$ cat config.mk
export PLATFORM = asap7
export DESIGN_NAME = button_event_decoder
export DESIGN_NICKNAME = d
export VERILOG_FILES = /design/src/rtl/button_event_decoder_pkg.sv /design/src/rtl/button_event_decoder.sv
export SDC_FILE = /design/constraint.sdc
export NUM_CORES = 1
export LEC_CHECK = 0
export BUFFER_PORTS_ARGS = -buffer_cell BUFx2_ASAP7_75t_R
export CORE_ASPECT_RATIO = 0.8
export CORE_MARGIN = 1
export CORE_UTILIZATION = 48
export CORNER = TC
export CTS_CLUSTER_DIAMETER = 10
export CTS_CLUSTER_SIZE = 28
export DETAILED_ROUTE_END_ITERATION = 16
export PLACE_DENSITY = 0.68
export SETUP_SLACK_MARGIN = 10.0
export SLEW_MARGIN = 20
export SYNTH_ARGS = -nofsm -noshare
export SYNTH_HDL_FRONTEND = slang
export SYNTH_SLANG_ARGS = --single-unit
$ cat constraint.sdc
# times in ps, capacitances in fF
create_clock -name clk -period 490 [get_ports clk]
set_clock_uncertainty 5 [all_clocks]
set_input_delay 0 -clock clk [delete_from_list [all_inputs] [get_ports clk]]
set_output_delay 0 -clock clk [all_outputs]
set_load 1 [all_outputs]
$ cat src/rtl/button_event_decoder_pkg.sv
// Shared button constants: decoder state encoding and default cycle counts
// derived from the 50 MHz board clock (also used by the debouncer stage).
package button_event_decoder_pkg;

  localparam int unsigned BOARD_CLK_HZ = 50_000_000;

  // 0.5 s long press, 0.25 s double-click gap, 10 ms debounce window
  localparam int unsigned DEF_LONG_CYCLES     = BOARD_CLK_HZ / 2;
  localparam int unsigned DEF_GAP_CYCLES      = BOARD_CLK_HZ / 4;
  localparam int unsigned DEF_DEBOUNCE_CYCLES = BOARD_CLK_HZ / 100;
  localparam int unsigned DEF_TMR_W           = 25;
  localparam int unsigned DEF_CNT_W           = 8;

  // Decoder state encoding
  localparam int unsigned STATE_W = 2;
  typedef logic [STATE_W-1:0] state_t;

  localparam state_t ST_IDLE   = 2'd0;
  localparam state_t ST_PRESS1 = 2'd1;
  localparam state_t ST_GAP    = 2'd2;
  localparam state_t ST_HOLD   = 2'd3;

endpackage : button_event_decoder_pkg

$ cat src/rtl/button_event_decoder.sv
// Button gesture decoder: classifies debounced presses into click,
// double click and long press, emitting one-cycle registered pulses and a
// wrapping count of all emitted events.
//
// Ports:
//   clk        system clock, rising edge
//   rst        synchronous active-high reset
//   btn        debounced pressed level (1 = pressed), synchronous to clk
//   click      one-cycle pulse: short press with no second press in gap
//   dbl_click  one-cycle pulse: second press started within gap
//   long_press one-cycle pulse: press held LONG_CYCLES
//   evt_count  count of all emitted events, wraps silently
module button_event_decoder
  import button_event_decoder_pkg::*;
#(
  parameter int unsigned LONG_CYCLES = DEF_LONG_CYCLES,
  parameter int unsigned GAP_CYCLES  = DEF_GAP_CYCLES,
  parameter int unsigned TMR_W       = DEF_TMR_W,
  parameter int unsigned CNT_W       = DEF_CNT_W
) (
  input  logic             clk,
  input  logic             rst,
  input  logic             btn,
  output logic             click,
  output logic             dbl_click,
  output logic             long_press,
  output logic [CNT_W-1:0] evt_count
);

  localparam logic [TMR_W-1:0] LONG_LAST = TMR_W'(LONG_CYCLES - 1);
  localparam logic [TMR_W-1:0] GAP_LAST  = TMR_W'(GAP_CYCLES - 1);
  localparam logic [TMR_W-1:0] TMR_ONE   = TMR_W'(1);

  state_t           state_q, state_d;
  logic [TMR_W-1:0] timer_q, timer_d;
  logic             click_d, dbl_d, long_d;
  logic [CNT_W-1:0] evt_d;

  // Next-state, timer and event decode
  always_comb begin
    state_d = state_q;
    timer_d = timer_q;
    click_d = 1'b0;
    dbl_d   = 1'b0;
    long_d  = 1'b0;
    evt_d   = evt_count;

    unique case (state_q)
      ST_HOLD: begin
        if (!btn) begin
          state_d = ST_IDLE;
          timer_d = '0;
        end
      end
      ST_IDLE: begin
        // This edge already counts as pressed cycle 1
        if (btn) begin
          state_d = ST_PRESS1;
          timer_d = TMR_ONE;
        end
      end
      ST_PRESS1: begin
        // Release checked first: it wins over the long-press timeout
        if (!btn) begin
          state_d = ST_GAP;
          timer_d = TMR_ONE;
        end else if (timer_q == LONG_LAST) begin
          state_d = ST_HOLD;
          timer_d = '0;
          long_d  = 1'b1;
        end else begin
          timer_d = timer_q + TMR_ONE;
        end
      end
      ST_GAP: begin
        // Press checked first: it wins over the gap timeout
        if (btn) begin
          state_d = ST_HOLD;
          timer_d = '0;
          dbl_d   = 1'b1;
        end else if (timer_q == GAP_LAST) begin
          state_d = ST_IDLE;
          timer_d = '0;
          click_d = 1'b1;
        end else begin
          timer_d = timer_q + TMR_ONE;
        end
      end
      default: begin
        state_d = ST_HOLD;
        timer_d = '0;
      end
    endcase

    if (click_d || dbl_d || long_d) begin
      evt_d = evt_count + CNT_W'(1);
    end
  end

  // State, timer and registered outputs
  always_ff @(posedge clk) begin
    if (rst) begin
      state_q    <= ST_HOLD;
      timer_q    <= '0;
      click      <= 1'b0;
      dbl_click  <= 1'b0;
      long_press <= 1'b0;
      evt_count  <= '0;
    end else begin
      state_q    <= state_d;
      timer_q    <= timer_d;
      click      <= click_d;
      dbl_click  <= dbl_d;
      long_press <= long_d;
      evt_count  <= evt_d;
    end
  end

endmodule : button_event_decoder

==> out/qor.csv, run 1 <==
metric,value,unit
largest net degree at the start of global routing,25,
fin crit share,0.813,
DR vias,1816,
Max-slew headroom,0.505,
FF-to-FF path depth,7,
setup violators final,0,
Netlist cell types,26,
CTS clock-pin slew for the worst setup and hold paths,33,ps
CTS root buf,BUFx2,
YS warnings,1,
Die H,8.69,um
# DRC,0,
highest routed layer,M5,
Port Buffers,13,
CTS Buf Count,5,
worst r2r src,timer_q[2]$_SDFFE_PP0P_,
Worst setup SP type,register,
worst setup margin,91.7,ps
hpwl dp,298,um
"Seq/Total Area, Yosys",0.412,
final wirelength,418,um
max_cap viols,0,
top-level I/O count,14,
worst hold path depth,5,
DIE AREA,90.1,sq um
Post-CTS Setup Bufs,0,
hold_sp,rst,
layout cell share with drive strength beyond 1,0.292,
Filler Cell Count,267,
gpl congestion,0.523,
status,"finished, final reports clean",
Hold Fails Final Rpt,0,
row count,24,
Via density,6.63,
actual slew at the worst max-slew pin,159,ps
ANT nets after route,0,
WL M3,173,um
WL/cell,1.53,um
Hold Crit Class,input pin to register,
core area,53.9,sq um
Post-Syn Instances,207,
gr ovfl total,0,
vias in the first global route,1628,
First-pass DRT Iterations,3,
Syn Nets,210,
Area growth syn-to-layout,10.5,%
Slew Limit Fails,0,
final setup TNS,0,ps
Nets,230,
DR iter-0 viols,24,
Worst-Skew Late Latency,52,ps
chip width,10.4,um
Starting Density,0.499,
WP data arrival,432,ps
maximum VDD drop,1230,uV
Synth Register Bits,38,
Max Root-Sink Buffers,2,
RSZ-0062 raised after global routing,no,
Post-Syn Area per Cell,0.130,sq um
pwr dens,4940,nW/um^2
RR Endpoint,timer_q[18]$_SDFFE_PP0P_,
Final min period,398,ps
Max Freq,2.51,GHz
pre-CTS WS,95.0,ps
crit path kind,register to register,
total track usage,0.0594,
crit end category,register,
CTS tree,built,
Required @ worst endpoint,524,ps
worst min-delay path endpoint,long_press$_SDFF_PP0_,
Mapped Area,26.9,sq um
diodes inserted,0,
M2 wire length,202,um
CTS HTree Levels,2,
"critical path fanouts, max",8,
Reg2Reg Setup Slack,92,ps
first-pass GRT wire length,717,um
clock sink count,38,
M4 wire len,33,um
P_leak,26.2,nW
## state kept, by name (all words and copies together) (netlist names)
| register | count |
|---|---|
| click | 1 |
| dbl_click | 1 |
| evt_count | 8 |
| long_press | 1 |
| timer_q | 25 |
| state_q | 2 |
## Yosys cell counts (all sizes together)
| library cell | number | area, sq um |
|---|---|---|
| AND2 | 13 | 1.14 |
| AND3 | 24 | 2.14 |
| AND4 | 5 | 0.510 |
| AND5 | 2 | 0.233 |
| AO21 | 7 | 0.612 |
| AO211 | 1 | 0.233 |
| AO22 | 1 | 0.131 |
| AO221 | 1 | 0.146 |
| AOI21 | 2 | 0.233 |
| AOI211 | 1 | 0.175 |
| BUF | 7 | 0.510 |
| DFFHQN | 38 | 11.1 |
| INV | 23 | 1.01 |
| NAND2 | 13 | 1.14 |
| NAND3 | 1 | 0.160 |
| NOR2 | 8 | 0.700 |
| OA21 | 4 | 0.408 |
| OAI21 | 9 | 1.05 |
| OR2 | 7 | 0.612 |
| OR3 | 12 | 1.05 |
| OR4 | 10 | 1.04 |
| OR5 | 7 | 0.816 |
| XNOR2 | 5 | 0.802 |
| XOR2 | 6 | 0.962 |
## where the power goes
part / switching (mW) / total [mW] / internal [mW]
Sequential: 0.00144 / 0.0938 / 0.0923
Combinational: 0.00603 / 0.0108 / 0.00475
Clock: 0.0280 / 0.0422 / 0.0142
Total: 0.0355 / 0.147 / 0.111
## how the worst max path moves through the flow
stage	to	start	slack [ps]
2_1_floorplan	timer_q[14]$_SDFFE_PP0P_	timer_q[2]$_SDFFE_PP0P_	111
3_3_place_gp	timer_q[14]$_SDFFE_PP0P_	timer_q[2]$_SDFFE_PP0P_	100
3_5_place_dp	timer_q[14]$_SDFFE_PP0P_	timer_q[2]$_SDFFE_PP0P_	95
4_1_cts	timer_q[18]$_SDFFE_PP0P_	timer_q[2]$_SDFFE_PP0P_	92
5_1_grt	timer_q[14]$_SDFFE_PP0P_	timer_q[2]$_SDFFE_PP0P_	82
6_report	timer_q[18]$_SDFFE_PP0P_	timer_q[2]$_SDFFE_PP0P_	92
## kinds of logic after synthesis
family                    count (synthesis)  share of synthesized area
and+or+nand+nor                         102                      0.355
DFF                                      38                      0.412
buffers and inverters                    30                     0.0564
AOI/OAI and AO/OA                        26                      0.111
xor gates and xnor gates                 11                     0.0656
## metrics by stage
stage	hold WS (ps)	cells	total power, mW	utilization	cell area, sq um
after floorplan	17.6	207	0.107	-	26.9
after global placement	23.5	261	0.108	0.533	28.7
after detailed placement	23.1	261	0.108	0.533	28.7
after CTS	11.8	274	0.148	0.551	29.7
after global routing	12.4	274	0.150	0.551	29.7
final	13.6	274	0.147	0.551	29.7
## per-layer routing
| metal | up-vias | GRT usage |
|---|---|---|
| M7 | - | 0 |
| M6 | 0 | 0 |
| M5 | 0 | 0.0155 |
| M4 | 13 | 0.0235 |
| M3 | 95 | 0.0970 |
| M2 | 955 | 0.155 |
| M1 | 753 | - |
## critical path: stages (launching register included)
cell	delay, ps
DFFHQNx1	70
OR5x1	63
OR2x2	30
OR4x1	53
OR4x2	64
OR5x1	57
NAND2x1	14
AND3x2	29
## repair_timing
action	4_1_cts	5_1_grt
hold buffers	7	0
resized for setup	0	0
setup endpoints to repair	0	0
endpoints found under the hold margin	7	0
## cell usage in the layout, fill, tap and decap left out, types with 6 or more instances in the layout
| master | instances |
|---|---|
| OR3x1 | 12 |
| NOR2x1 | 8 |
| DFFHQNx1 | 38 |
| NAND2x1 | 13 |
| OR2x2 | 7 |
| AO21x1 | 7 |
| AND2x2 | 13 |
| OR4x1 | 9 |
| INVx1 | 23 |
| OAI21x1 | 9 |
| AND3x1 | 21 |
| OR5x1 | 7 |
| BUFx2 | 25 |
| XOR2x2 | 6 |
## area by class of cell
| type | count | area (sq um) | share of cell area |
|---|---|---|---|
| well taps | 48 | 1.40 | 0.0471 |
| clock buffers | 6 | 0.481 | 0.0162 |
| multi-input cells | 139 | 14.3 | 0.481 |
| flip-flops and latches | 38 | 11.1 | 0.373 |
| repair buffers | 20 | 1.46 | 0.0491 |
| inverters | 23 | 1.01 | 0.0339 |
Power figures use the tool's default switching activity.
==> run 2: changes to the inputs <==
ABC_AREA = 1   (was not set)
PLACE_DENSITY = 0.67   (was 0.68)
clock period = 370 ps   (was 490 ps; I/O delays follow)
==> out/qor.csv, run 2 <==
metric,value,unit
Post-Syn Area per Cell,0.135,sq um
Die H,10.0,um
row count,29,
DP Area,40.5,sq um
crit path kind,register to register,
"critical path fanouts, max",22,
crit end category,register,
CTS Hold Bufs,8,
Area growth syn-to-layout,7.46,%
Synth Register Bits,38,
Mapped Area,38.7,sq um
ANT nets after route,0,
Crit path largest cell delay,78,ps
"Seq/Total Area, Yosys",0.286,
synth top area cells,"DFFHQNx1 29%, NOR2x1 7.2%, NAND3x1 7.0%",
P_leak,34.0,nW
First-pass DRT Iterations,4,
Worst setup SP type,register,
Post-Syn Instances,287,
Worst-Skew Late Latency,53,ps
max_cap viols,0,
Max Root-Sink Buffers,2,
CTS tree,built,
max reg flops,25,
Max-slew headroom,0.648,
Netlist cell types,32,
hpwl dp,454,um
Post-synth top flop,DFFHQNx1,
CTS Buf Count,5,
gpl congestion,0.538,
Hold Crit Class,input pin to register,
diodes inserted,0,
Syn Nets,290,
Via density,6.21,
Final min period,325,ps
Hold Fails Final Rpt,0,
YS warnings,1,
CTS clock-pin slew for the worst setup and hold paths,34,ps
Port Buffers,13,
# DRC,0,
RSZ-0062 raised after global routing,no,
Nets,311,
total track usage,0.0622,
M2 wire length,286,um
WL M3,251,um
Max Freq,3.08,GHz
DR iter-0 viols,36,
Required @ worst endpoint,402,ps
worst setup margin,45.1,ps
maximum VDD drop,1620,uV
Synth top cells by count,"38 x DFFHQNx1, 35 x INVx1, 32 x NOR2x1",
Final Cell Area,41.6,sq um
top-level I/O count,14,
most frequent cells in the layout,"38 x DFFHQNx1, 35 x INVx1, 32 x NOR2x1",
chip width,12.0,um
first-pass GRT wire length,967,um
largest net degree at the start of global routing,23,
WL/cell,1.57,um
fin crit share,0.878,
Filler Cell Count,445,
top cell type's share of synthesized area,0.286,
pre-CTS WS,52.9,ps
WP data arrival,357,ps
Starting Density,0.495,
largest reg by FF count,timer_q,
"Slowest-stage cell, CP",DFFHQNx1,
layout cell share with drive strength beyond 1,0.321,
clock sink count,38,
"count leader, synth",DFFHQNx1,
top flop regs,"timer_q (25), evt_count (8), state_q (2)",
critical-path cell list,NOR2x2 > NAND2x2 > NOR2x2 > NAND2x1 > OAI21x1 > NAND2x2 > OAI21x1 > BUFx6f > AOI21x1,
CTS root buf,BUFx2,
status,"finished, final reports clean",
core area,78.2,sq um
final setup TNS,0,ps
Post-CTS Setup Bufs,0,
Yosys top cell by area,DFFHQNx1,
"most common cell after layout, fill and taps aside",DFFHQNx1,
final wirelength,574,um
DIE AREA,121,sq um
setup violators final,0,
Slew Limit Fails,0,
CTS HTree Levels,2,
M4 wire len,22,um
DR vias,2273,
fraction of registers with async set/reset,0,
vias in the first global route,2175,
gr ovfl total,0,
pwr dens,5010,nW/um^2
post-CTS resize count,0,
actual slew at the worst max-slew pin,113,ps
==> run 2: cell count changes in the layout (fill, tap and decap cells not counted), moves of 11 or more <==
cell and change:
INVx1 +12, NOR2x1 +24, NAND3x1 +16, OR3x1 -11, NOR2x2 +18, NAND2x1 +13
AOI21x1 +14
==> run 2: layer usage <==
layer  vias to the layer above  share of wire  track usage
M1                         945              -            -
M6                           0              0            0
M4                          19          0.038       0.0176
M5                           0          0.023       0.0179
M2                        1251           0.50        0.159
M7                           -              0            0
M3                          58           0.44        0.109
==> run 2: per-stage QoR <==
stage	utilization	total power [mW]	std cells	hold WS, ps
3_5_place_dp	0.517	0.155	351	32.6
2_1_floorplan	-	0.154	287	-7.59
4_1_cts	0.531	0.210	366	1.09
3_3_place_gp	0.517	0.155	351	32.3
6_report	0.531	0.208	366	3.85
5_1_grt	0.531	0.214	366	1.05
==> run 2: critical path, delay by kind of cell, from the launching register on <==
kind	cells	cell delay [ps]
compound gates	3	56
simple gates	5	113
flops	1	78
buf+inv	1	44
==> run 2: area by class of cell <==
cell class / count / area (sq um) / area share
multi-input combinational: 202 / 24.8 / 0.597
tap: 58 / 1.69 / 0.0407
timing repair buffer: 22 / 1.68 / 0.0403
inverter: 39 / 1.81 / 0.0435
sequential: 38 / 11.1 / 0.267
clock buffer: 7 / 0.510 / 0.0123
==> run 2: path summary, 6_finish.rpt <==
check                             endpoint  cells past startpoint  slack [ps]                    start
hold / removal        dbl_click$_SDFF_PP0_                      4           4                      btn
setup reg to reg  timer_q[24]$_SDFFE_PP0P_                      9          45  timer_q[0]$_SDFFE_PP0P_
hold reg to reg    timer_q[3]$_SDFFE_PP0P_                      2          61  timer_q[3]$_SDFFE_PP0P_
setup / recovery  timer_q[24]$_SDFFE_PP0P_                      9          45  timer_q[0]$_SDFFE_PP0P_
==> run 2: power breakdown <==
part	leakage, nW	total (mW)	switching (mW)	internal (mW)
clock	0.477	0.0572	0.0381	0.0191
combinational	25.2	0.0261	0.0183	0.00769
sequential	8.33	0.125	0.00234	0.123
==> run 2: logic make-up (layout without fill, tap and decap cells) <==
| family | Yosys count | after routing | share of synthesized area |
|---|---|---|---|
| and+or+nand+nor | 138 | 138 | 0.424 |
| AOI/OAI and AO/OA | 43 | 43 | 0.130 |
| xor gates and xnor gates | 21 | 21 | 0.0874 |
| DFF | 38 | 38 | 0.286 |
| buffers and inverters | 47 | 68 | 0.0724 |
==> run 3: changes to the inputs <==
CORE_UTILIZATION = 60   (was 48)
CTS_BUF_LIST = BUFx8_ASAP7_75t_R BUFx16f_ASAP7_75t_R   (was not set)
PLACE_DENSITY = 0.8   (was 0.67)
==> out/qor.csv, run 3 (synthesized netlist as in run 2, its figures left out) <==
metric,value,unit
vias in the first global route,2174,
post-CTS resize count,0,
RR Endpoint,timer_q[24]$_SDFFE_PP0P_,
Final min period,329,ps
RSZ-0062 raised after global routing,no,
largest reg by FF count,timer_q,
Die H,9.18,um
WP data arrival,356,ps
"critical path fanouts, max",22,
first-pass GRT wire length,976,um
status,"finished, final reports clean",
multi-input logic area,24.8,sq um
DIE AREA,101,sq um
DR vias,2267,
Sequential Area,11.1,sq um
switching power total,0.0644,mW
Logic pwr share,0.093,
Worst-Skew Late Latency,48,ps
Buf/Inv on CP,2,
Filler Cell Count,334,
Worst setup SP type,register,
Max Root-Sink Buffers,2,
dpl cells,345,
First-pass DRT Iterations,5,
pwr dens,6400,nW/um^2
DP Area,40.3,sq um
Crit. path cell count,9,
P_leak,35.3,nW
row count,26,
FF-to-FF path depth,9,
CTS root buf,BUFx8,
core area,62.5,sq um
CTS Hold Bufs,5,
clock sink count,38,
Port Buffers,13,
diodes inserted,0,
chip width,11.0,um
crit end category,register,
Max-slew headroom,0.649,
max reg flops,25,
gr ovfl total,0,
# DRC,0,
layout cell share with drive strength beyond 1,0.317,
Final Cell Area,42.1,sq um
WL/cell,1.58,um
Nets,308,
worst r2r src,timer_q[10]$_SDFFE_PP0P_,
maximum VDD drop,2140,uV
Hold Crit Class,input pin to register,
Top delay family on crit path,simple AND/OR/NAND/NOR gates,
Reg2Reg Setup Slack,41,ps
largest net degree at the start of global routing,23,
Crit. Startpoint,timer_q[10]$_SDFFE_PP0P_,
clock share of power,0.438,
gpl congestion,0.549,
fin crit share,0.890,
Starting Density,0.618,
crit path kind,register to register,
ANT nets after route,0,
top flop regs,"timer_q (25), evt_count (8), state_q (2)",
Via density,6.33,
Crit path largest cell delay,75,ps
Post-Layout Cell Count,358,
most frequent cells in the layout,"38 x DFFHQNx1, 35 x INVx1, 32 x NOR2x1",
switching share of power,0.239,
actual slew at the worst max-slew pin,112,ps
final wirelength,567,um
post-layout util,0.673,
CTS tree,built,
"most common cell after layout, fill and taps aside",DFFHQNx1,
critical-path cell list,NOR2x2 > NAND2x2 > INVx2 > NAND3x1 > OAI21x1 > NAND2x2 > OAI21x1 > BUFx6f > AOI21x1,
final setup TNS,0,ps
Post-CTS Setup Bufs,0,
Area growth syn-to-layout,8.82,%
Required @ worst endpoint,397,ps
CTS Buf Count,5,
CTS clock-pin slew for the worst setup and hold paths,16,ps
Max Freq,3.04,GHz
"Slowest-stage cell, CP",DFFHQNx1,
Hold Fails Final Rpt,0,
Critical path destination,timer_q[24]$_SDFFE_PP0P_,
hpwl dp,458,um
hold slack final,2.37,ps
setup violators final,0,
top-level I/O count,14,
max_cap viols,0,
P_int,0.205,mW
CTS HTree Levels,2,
Slew Limit Fails,0,
Flop pwr share,0.469,
DR iter-0 viols,49,
total track usage,0.0738,
run 3: changes by cell type in the layout (fill, tap and decap cells not counted):
| cell | before | now |
|---|---|---|
| BUFx2 | 28 | 18 |
| BUFx8 | 0 | 6 |
| BUFx16f | 0 | 1 |
| INVx2 | 2 | 3 |
run 3: worst min path at each step:
stage / from / endpoint / slack, ps / cells after the start
after detailed placement: btn / state_q[0]$_SDFFE_PP1P_ / 33 / 3
after global placement: btn / state_q[0]$_SDFFE_PP1P_ / 32 / 3
after CTS: btn / timer_q[0]$_SDFFE_PP0P_ / 2 / 4
after floorplan: rst / long_press$_SDFF_PP0_ / -8 / 1
final: btn / timer_q[0]$_SDFFE_PP0P_ / 2 / 4
after global routing: btn / timer_q[0]$_SDFFE_PP0P_ / 4 / 4
run 3: power groups by stage:
| stage | Sequential [mW] | Clock [mW] | Combinational [mW] |
|---|---|---|---|
| after floorplan | 0.130 | 0 | 0.0239 |
| after detailed placement | 0.130 | 0 | 0.0245 |
| final | 0.126 | 0.118 | 0.0252 |
| after CTS | 0.126 | 0.119 | 0.0253 |
| after global routing | 0.126 | 0.122 | 0.0264 |
| after global placement | 0.130 | 0 | 0.0243 |
run 3: through the flow:
step | power, mW | setup slack [ps]
2_1_floorplan | 0.154 | 73.0
3_3_place_gp | 0.155 | 52.2
3_5_place_dp | 0.155 | 54.7
4_1_cts | 0.271 | 57.5
5_1_grt | 0.274 | 32.7
6_report | 0.269 | 40.7
run 3: routing by layer:
metal  track usage  wire length, um  vias up
M7               0                0        -
M6               0                0        0
M5          0.0210               15        0
M4          0.0179               34       18
M3           0.134              256       79
M2           0.186              260     1231
M1               -                -      939
run 3: area by class of cell:
type | count | share of cell area
Clock buffer | 7 | 0.0326
Clock inverter | 1 | 0.00139
Inverter | 39 | 0.0430
Multi-Input combinational cell | 202 | 0.589
Sequential cell | 38 | 0.263
Tap cell | 52 | 0.0360
Timing Repair Buffer | 19 | 0.0346
run 3: worst min-delay path, delay by kind of cell:
family,cells,cell delay [ps]
buffers and inverters,2,39
AOI/OAI and AO/OA,2,29
